## config.mk

```make
export PLATFORM = asap7
export DESIGN_NAME = img_sequencer
export DESIGN_NICKNAME = d
export VERILOG_FILES = /design/src/rtl/display_pkg.sv /design/src/rtl/btn_debounce.sv /design/src/rtl/img_sequencer.sv
export SDC_FILE = /design/constraint.sdc
export NUM_CORES = 1
export LEC_CHECK = 0
export ABC_CLOCK_PERIOD_IN_PS = 330
export BUFFER_PORTS_ARGS = -buffer_cell BUFx2_ASAP7_75t_R
export CAP_MARGIN = 20
export CORE_ASPECT_RATIO = 1.75
export CORE_MARGIN = 1
export CORE_UTILIZATION = 54
export CORNER = TC
export CTS_CLUSTER_DIAMETER = 25
export DETAILED_ROUTE_END_ITERATION = 8
export GPL_TIMING_DRIVEN = 0
export PLACE_DENSITY = 0.78
export SLEW_MARGIN = 20
export SYNTH_ARGS = -nofsm -noshare
export SYNTH_HDL_FRONTEND = slang
export SYNTH_SLANG_ARGS = --single-unit
```

## constraint.sdc

```tcl
# times in ps, capacitances in fF
create_clock -name pclk -period 330 [get_ports pclk]
set_clock_uncertainty 15 [all_clocks]
set_input_delay 16.5 -clock pclk [delete_from_list [all_inputs] [get_ports pclk]]
set_output_delay 16.5 -clock pclk [all_outputs]
set_load 0.5 [all_outputs]
```

## src/rtl/display_pkg.sv

```systemverilog
// Shared display-path constants: pixel clock, image count defaults
// and the key/vsync polarities used by the LCD driver and pattern path.
package display_pkg;

  localparam int PCLK_HZ = 70_000_000;
  localparam int DEF_NUM_IMG = 8;
  localparam int DEF_DEBOUNCE = PCLK_HZ / 100;
  localparam int DEF_AUTO_FRAMES = 120;
  localparam bit BTN_ACTIVE_LOW = 1'b1;
  localparam bit VS_ACTIVE_LOW = 1'b1;

  typedef enum logic [1:0] {
    DB_IDLE,
    DB_PRESS_CHK,
    DB_HELD,
    DB_REL_CHK
  } db_state_t;

  function automatic int img_w(input int n);
    return (n > 1) ? $clog2(n) : 1;
  endfunction

endpackage

```

## src/rtl/btn_debounce.sv

```systemverilog
// Board key conditioner: 2-FF synchronizer and a press/release
// debounce FSM emitting a single press pulse per debounced press.
module btn_debounce
  import display_pkg::*;
#(
  parameter int CYCLES = DEF_DEBOUNCE,
  parameter bit ACTIVE_LOW = BTN_ACTIVE_LOW
) (
  input  logic clk,
  input  logic rst_n,
  input  logic btn,
  output logic press
);

  localparam int CW = (CYCLES > 1) ? $clog2(CYCLES) : 1;
  localparam logic [CW-1:0] CNT_MAX = CW'(CYCLES - 1);

  logic sync1;
  logic sync2;
  logic lvl;
  db_state_t state;
  db_state_t state_nxt;
  logic [CW-1:0] cnt;
  logic [CW-1:0] cnt_nxt;

  always_ff @(posedge clk) begin
    if (!rst_n) begin
      sync1 <= ACTIVE_LOW;
      sync2 <= ACTIVE_LOW;
      state <= DB_IDLE;
      cnt   <= '0;
    end else begin
      sync1 <= btn;
      sync2 <= sync1;
      state <= state_nxt;
      cnt   <= cnt_nxt;
    end
  end

  // lvl is 1 whenever the key is held, whatever the pin polarity
  assign lvl = sync2 ^ ACTIVE_LOW;

  always_comb begin
    state_nxt = state;
    cnt_nxt   = cnt;
    press     = 1'b0;
    unique case (state)
      DB_IDLE: begin
        if (lvl) begin
          state_nxt = DB_PRESS_CHK;
          cnt_nxt   = '0;
        end
      end
      DB_PRESS_CHK: begin
        if (!lvl) begin
          state_nxt = DB_IDLE;
        end else if (cnt == CNT_MAX) begin
          state_nxt = DB_HELD;
          press     = 1'b1;
        end else begin
          cnt_nxt = cnt + CW'(1);
        end
      end
      DB_HELD: begin
        if (!lvl) begin
          state_nxt = DB_REL_CHK;
          cnt_nxt   = '0;
        end
      end
      DB_REL_CHK: begin
        if (lvl) begin
          state_nxt = DB_HELD;
        end else if (cnt == CNT_MAX) begin
          state_nxt = DB_IDLE;
        end else begin
          cnt_nxt = cnt + CW'(1);
        end
      end
      default: state_nxt = DB_IDLE;
    endcase
  end

endmodule

```

## src/rtl/img_sequencer.sv

```systemverilog
// Frame-synchronous image scheduler: key or auto advances are latched
// and applied only at the vsync frame start.
module img_sequencer
  import display_pkg::*;
#(
  parameter int NUM_IMG = DEF_NUM_IMG,
  parameter int IMG_W = img_w(NUM_IMG),
  parameter int DEBOUNCE_CYCLES = DEF_DEBOUNCE,
  parameter int AUTO_FRAMES = DEF_AUTO_FRAMES,
  parameter bit BTN_ACTIVE_LOW = display_pkg::BTN_ACTIVE_LOW,
  parameter bit VS_ACTIVE_LOW = display_pkg::VS_ACTIVE_LOW
) (
  input  logic             pclk,
  input  logic             rst_n,
  input  logic             btn_next_img,
  input  logic             auto_en,
  input  logic             vs,
  output logic [IMG_W-1:0] img_sel,
  output logic             img_changed,
  output logic             adv_pending,
  output logic [15:0]      frame_cnt
);

  localparam logic [IMG_W-1:0] IMG_LAST = IMG_W'(NUM_IMG - 1);
  localparam logic [15:0] AUTO_LAST = 16'(AUTO_FRAMES - 1);

  logic press;
  logic vs_a;
  logic vs_q;
  logic fs;
  logic tick;
  logic adv;
  logic [15:0] auto_cnt;

  btn_debounce #(
    .CYCLES(DEBOUNCE_CYCLES),
    .ACTIVE_LOW(BTN_ACTIVE_LOW)
  ) u_debounce (
    .clk(pclk),
    .rst_n(rst_n),
    .btn(btn_next_img),
    .press(press)
  );

  assign vs_a = vs ^ VS_ACTIVE_LOW;
  assign fs   = vs_a & ~vs_q;
  assign tick = fs & auto_en & (auto_cnt == AUTO_LAST);
  // press, pending and tick all merge into at most one advance per frame
  assign adv  = adv_pending | press | tick;

  always_ff @(posedge pclk) begin
    if (!rst_n) begin
      vs_q        <= 1'b0;
      img_sel     <= '0;
      img_changed <= 1'b0;
      adv_pending <= 1'b0;
      frame_cnt   <= '0;
      auto_cnt    <= '0;
    end else begin
      vs_q        <= vs_a;
      img_changed <= 1'b0;
      if (fs) begin
        frame_cnt   <= frame_cnt + 16'd1;
        adv_pending <= 1'b0;
        if (adv) begin
          img_sel     <= (img_sel == IMG_LAST) ? '0 : img_sel + IMG_W'(1);
          img_changed <= 1'b1;
        end
      end else if (press) begin
        adv_pending <= 1'b1;
      end
      if (!auto_en || (fs && adv)) begin
        auto_cnt <= '0;
      end else if (fs) begin
        auto_cnt <= auto_cnt + 16'd1;
      end
    end
  end

endmodule

```

==> metrics.yaml, run 1 <==
maxSlewViolCount: 0
peakVddDrop_uv: 2570
drt_iter0_drc: 27
ys_types: 31
dpl_worst_slack_ps: -33.1
start_kind: "flop"
yosys.area_share.simple_pct: 34.1
power.density_nw_per_um2: 7710
path_class: "reg -> reg"
min_to: "frame_cnt[9]"
hpwl_um: 510
worst_pin_slew_ps: 79.8
reg2reg_slack_ps: -14
syn_area_um2: 42.6
final_common_cell: "DFFHQNx1"
gr-usage-m2_pct: 14.6
ff2ff_path_depth: 6
drive_above_1_share_pct: 36.3
initial_core_util_pct: 55.2
netlist_instances: 322
dr.pass1.iters: 2
ant_nets: 0
status: "complete, but fails checks"
die_y_um: 13.7
path_common_cell: "OR5x1"
grt_overflow_total: 0
violations: "negative setup slack"
fin_ws_ps: -13.9
cts_tree: "built"
r2r_end: "u_debounce.cnt[19]"
synth-seq-area-share_pct: 42.5
cts.sinks: 62
area_delta_synth_final_pct: 21.3
grt_use_m3_pct: 17.1
port_buffers: 24
synth_warnings: 1
slew-limit-headroom_pct: 75.1
p_leak_nw: 51.4
core_area_um2: 77.1
critPathBufInv: 0
chipWidth_um: 8.71
crit_family: "simple AND/OR/NAND/NOR gates"
wl_per_cell_um: 1.54
worstPathMaxFanout: 4
clock.fmax_mhz: 2910
fin_setup_tns_ps: -33.9
via_per_inst: 6.12
synth-compound-area-share_pct: 9.22
drc: 0
n_antenna_cell: 0
grt_usage_pct: 7.78
cp.required_ps: 367
maxCapViolCount: 0
dieArea_um2: 120
numCtsBuffers: 9
period_share_pct: 104
layout_common_cells: "DFFHQNx1, INVx1, BUFx2, BUFx3"
m4_usage_pct: 2.16
routabilityCongestion: 0.528
clkSlewWorstSetupHoldPaths_ps: 20
layout.nets: 399
num_rows: 43
holdWs_ps: 6.22
clock_path_buffers: 2
clk_latency_ps: 61
r2r-start: "u_debounce.cnt[4]"
arrival_ps: 381
clock-root-buffer: "BUFx4"
critical_path.slowest_cell: "OR5x1"
finalSetupViolations: 4
hp-class: "in -> reg"
synth_comb_area_leader: "simple AND/OR/NAND/NOR gates"
syn-mean-instance-area_um2: 0.132
hp-start: "rst_n"
min_period_ps: 344
vias: 2970
gr-max-usage-layer: "M3"
grt_max_degree: 11
drt_wl_total_um: 745
htree_levels: 3
grt_pass1_wl_mm: 1.19
hold_viol_final: 0
cp-end-kind: "flop"
synthAdderAreaFrac_pct: 0
numPlacedInstances: 432
pin_count: 26
cpPeakStageDelay_ps: 61
grt_pass1_vias: 2793
rsz0062_at_grt: "yes"
ys_ff_latch: 62
synth_nets: 327
synth_xor_area_share_pct: 7.61
hold_depth: 4
finish.utilization_pct: 67.0
fin_cells: 485
path_cells: "OR5x1 > OR5x1 > OR3x2 > OR4x1 > XOR2x2 > AND2x4"
-- sequential cells by signal (all words and copies together) (netlist names) --
name              count
img_sel               3
u_debounce.sync1      1
img_changed           1
vs_q                  1
adv_pending           1
u_debounce.cnt       20
auto_cnt             16
frame_cnt            16
u_debounce.sync2      1
u_debounce.state      2
-- routing by layer --
layer	share of wire, %	wire length, um
M2	36	267
M3	55	411
M4	5.4	40
M5	3.5	26
M6	0	0
M7	0	0
-- worst reg2reg max path, stage delays in order, from the launching register on --
cell      delay, ps
DFFHQNx1         56
OR5x1            62
OR5x1            62
OR3x2            42
OR4x1            44
XOR2x2           37
AND2x4           18
-- repair_timing --
item / CTS / global route
resized for setup: 0 / 2
setup buffers: 19 / 10
hold endpoints to repair: 23 / 0
setup endpoints to repair: 23 / 18
pin swaps: 10 / 7
hold buffers: 8 / 0
-- worst max-delay path by stage --
| stage | end | slack (ps) | from | cells after the start |
|---|---|---|---|---|
| after global routing | u_debounce.cnt[19] | -20 | u_debounce.cnt[0] | 6 |
| after floorplan | auto_cnt[15] | -21 | auto_cnt[0] | 6 |
| after CTS | u_debounce.cnt[19] | -12 | u_debounce.cnt[4] | 6 |
| after detailed placement | u_debounce.cnt[19] | -33 | u_debounce.cnt[2] | 6 |
| final | u_debounce.cnt[19] | -14 | u_debounce.cnt[4] | 6 |
| after global placement | auto_cnt[15] | -32 | auto_cnt[2] | 6 |
-- layout make-up --
cell class / count / area [um^2]
plain buffers: 9 / 0.948
clock buffers: 16 / 1.56
fillers: 422 / 25.5
inverters: 44 / 1.94
multi-input cells: 207 / 21.7
flip-flops and latches: 62 / 18.1
well taps: 86 / 2.51
repair buffers: 61 / 4.93
-- synthesized netlist by cell type --
cell type  number  area, um^2
BUFx2           5       0.365
BUFx6f          3       0.437
XNOR2x1         2       0.350
BUFx3           1      0.0875
NOR2x1          8       0.700
AOI21x1         3       0.350
AND2x4          3       0.437
AND3x1         26        2.27
DFFHQNx1       62        18.1
OR3x1          20        1.75
AND2x2         11       0.962
OR3x2           1       0.102
OAI21x1        10        1.17
XOR2x2         10        1.60
OA31x2          1       0.219
AND5x1          1       0.117
OR5x1           6       0.700
AOI211x1        2       0.350
OR4x1          19        1.94
OR2x2           9       0.787
AO21x1         10       0.875
AND4x1         13        1.33
NAND2x1        26        2.27
NOR3x1          1       0.160
OA211x2         3       0.350
NAND3x1         1       0.160
INVx1          44        1.92
OA21x2          4       0.408
AOI221x1        1       0.204
AND3x2          8       0.816
XNOR2x2         8        1.28
-- cells by family (layout without fill, tap and decap cells) --
logic type / count (synthesis) / after routing
and+or+nand+nor: 153 / 153
DFF: 62 / 62
buffers and inverters: 53 / 130
AOI/OAI and AO/OA: 34 / 34
xor gates and xnor gates: 20 / 20
-- power by group --
| group | switching, mW | total [mW] | internal [mW] |
|---|---|---|---|
| Combinational | 0.0109 | 0.0203 | 0.00932 |
| Clock | 0.0761 | 0.153 | 0.0771 |
| Sequential | 0.00109 | 0.224 | 0.223 |
| Total | 0.0881 | 0.398 | 0.310 |
-- through the flow --
| stage | instance area [um^2] | power [mW] |
|---|---|---|
| 6_report | 51.6 | 0.398 |
| 3_5_place_dp | 46.8 | 0.250 |
| 5_1_grt | 51.6 | 0.407 |
| 3_3_place_gp | 46.8 | 0.250 |
| 4_1_cts | 50.7 | 0.398 |
| 2_1_floorplan | 42.6 | 0.246 |
Power figures use the tool's default switching activity.
==> inputs of run 2 (changes only) <==
SKIP_CTS_REPAIR_TIMING = 1   (was not set)
==> metrics.yaml, run 2 (same netlist as run 1, synthesis figures left out) <==
r2r-start: "u_debounce.cnt[2]"
hp-start: "rst_n"
port_buffers: 24  # unchanged
cp.required_ps: 365  # -3 ps
drt_wl_total_um: 726  # -2.6%
vias: 2964  # -0.20%
fin_cells: 482  # -0.62%
layout_common_cells: "DFFHQNx1, INVx1, BUFx2, NAND2x1, AND3x1"
total_power_mw: 0.398  # about the same
path_cells: "OR5x1 > OR5x1 > BUFx3 > OR4x1 > OR3x1 > XNOR2x1 > AND2x4"
maxSlewViolCount: 0  # unchanged
min_to: "frame_cnt[9]"
fin_setup_tns_ps: -118  # -84.1 ps
r2r_end: "u_debounce.cnt[14]"
grt_usage_pct: 7.41  # -0.37 points
start_kind: "flop"
cp-end-kind: "flop"
rsz0062_at_grt: "yes"
drc: 0  # unchanged
worst_pin_slew_ps: 79.2  # -0.588 ps
final_common_cell: "DFFHQNx1"
fillers: 414  # -1.9%
drive_above_1_share_pct: 36.4  # about the same
die_y_um: 13.7  # unchanged
holdWs_ps: 5.81  # -0.407 ps
clkSlewWorstSetupHoldPaths_ps: 19  # about the same
status: "complete, but fails checks"
p_leak_nw: 52.2  # +1.6%
initial_core_util_pct: 55.2  # unchanged
postPlaceCellArea_um2: 46.8  # unchanged
clk_latency_ps: 61  # about the same
min_period_ps: 355  # +11.3 ps
routabilityCongestion: 0.528  # unchanged
path_common_cell: "OR5x1"
arrival_ps: 390  # +9 ps
finish.utilization_pct: 67.3  # +0.36 points
hold_viol_final: 0  # unchanged
drt_iter0_drc: 26  # -3.7%
reg2reg_slack_ps: -25  # -11 ps
n_antenna_cell: 0  # unchanged
cpPeakStageDelay_ps: 64  # +2 ps
htree_levels: 3  # unchanged
peakVddDrop_uv: 2580  # +0.43%
fin_area_um2: 51.9  # +0.54%
core_area_um2: 77.1  # unchanged
grt_max_degree: 11  # unchanged
clock-root-buffer: "BUFx4"
ant_nets: 0  # unchanged
regMostFlops: "u_debounce.cnt"
hpwl_um: 510  # unchanged
grt_pass1_vias: 2687  # -3.8%
wl_per_cell_um: 1.51  # -1.9%
power.density_nw_per_um2: 7670  # -0.54%
grt_pass1_wl_mm: 1.14  # -4.4%
finalSetupViolations: 8  # +4
chipWidth_um: 8.71  # unchanged
cts_tree: "built"
path_class: "reg -> reg"
violations: "negative setup slack"
numPlacedInstances: 432  # unchanged
cts.sinks: 62  # unchanged
worstPathMaxFanout: 6  # +2
layout.nets: 396  # -0.75%
numCtsBuffers: 9  # unchanged
period_share_pct: 108  # +3.4 points
maxCapViolCount: 0  # unchanged
largest_register_ffs: 20  # unchanged
critical_path.slowest_cell: "OR5x1"
grt_overflow_total: 0  # unchanged
area_delta_synth_final_pct: 22.0
hold_depth: 4  # unchanged
dieArea_um2: 120  # unchanged
slew-limit-headroom_pct: 75.2  # +0.18 points
via_per_inst: 6.15  # +0.42%
top_regs: "u_debounce.cnt: 20 flops, auto_cnt: 16 flops, frame_cnt: 16 flops"
dr.pass1.iters: 3  # +1
ff2ff_path_depth: 7  # +1
clock.fmax_mhz: 2820  # -3.2%
pin_count: 26  # unchanged
fin_ws_ps: -25.2  # -11.3 ps
num_rows: 43  # unchanged
dpl_worst_slack_ps: -33.1  # unchanged
hp-class: "in -> reg"
clock_path_buffers: 2  # unchanged
run 2: metal layers:
| metal | wire length (um) | GRT usage [%] | share of wire, % | up-vias |
|---|---|---|---|---|
| M7 | 0 | 0 | 0 | - |
| M6 | 0 | 0 | 0 | 0 |
| M5 | 26 | 3.77 | 3.6 | 0 |
| M4 | 40 | 2.13 | 5.5 | 31 |
| M3 | 395 | 15.9 | 54 | 101 |
| M2 | 263 | 14.2 | 36 | 1598 |
| M1 | - | - | - | 1234 |
run 2: report_power, final:
group,switching (mW),internal [mW]
sequential,0.00153,0.223
clock,0.0764,0.0771
combinational,0.0104,0.00911
run 2: worst max path at each step:
stage                            from                 end  slack [ps]  depth (start not counted)
floorplan                 auto_cnt[0]        auto_cnt[15]         -21                          6
global route        u_debounce.cnt[0]  u_debounce.cnt[14]         -34                          7
global placement          auto_cnt[2]        auto_cnt[15]         -32                          6
CTS                 u_debounce.cnt[2]  u_debounce.cnt[19]         -35                          6
detailed placement  u_debounce.cnt[2]  u_debounce.cnt[19]         -33                          6
finish              u_debounce.cnt[2]  u_debounce.cnt[14]         -25                          7
run 2: final cells by class:
type                            count  area, um^2  share of cell area [%]
Inverter                           44        1.94                    3.74
Multi-Input combinational cell    207        21.9                    42.1
Sequential cell                    62        18.1                    34.8
Clock buffer                       16        1.56                    3.01
Tap cell                           86        2.51                    4.83
Buffer                              9        1.06                    2.05
Timing Repair Buffer               58        4.90                    9.44
run 2: worst max-delay path, delay by kind of cell, from the launching register on:
kind / cells / cell delay (ps)
flip-flops: 1 / 62
XOR/XNOR: 1 / 16
AND/OR/NAND/NOR: 5 / 226
buffers and inverters: 1 / 24
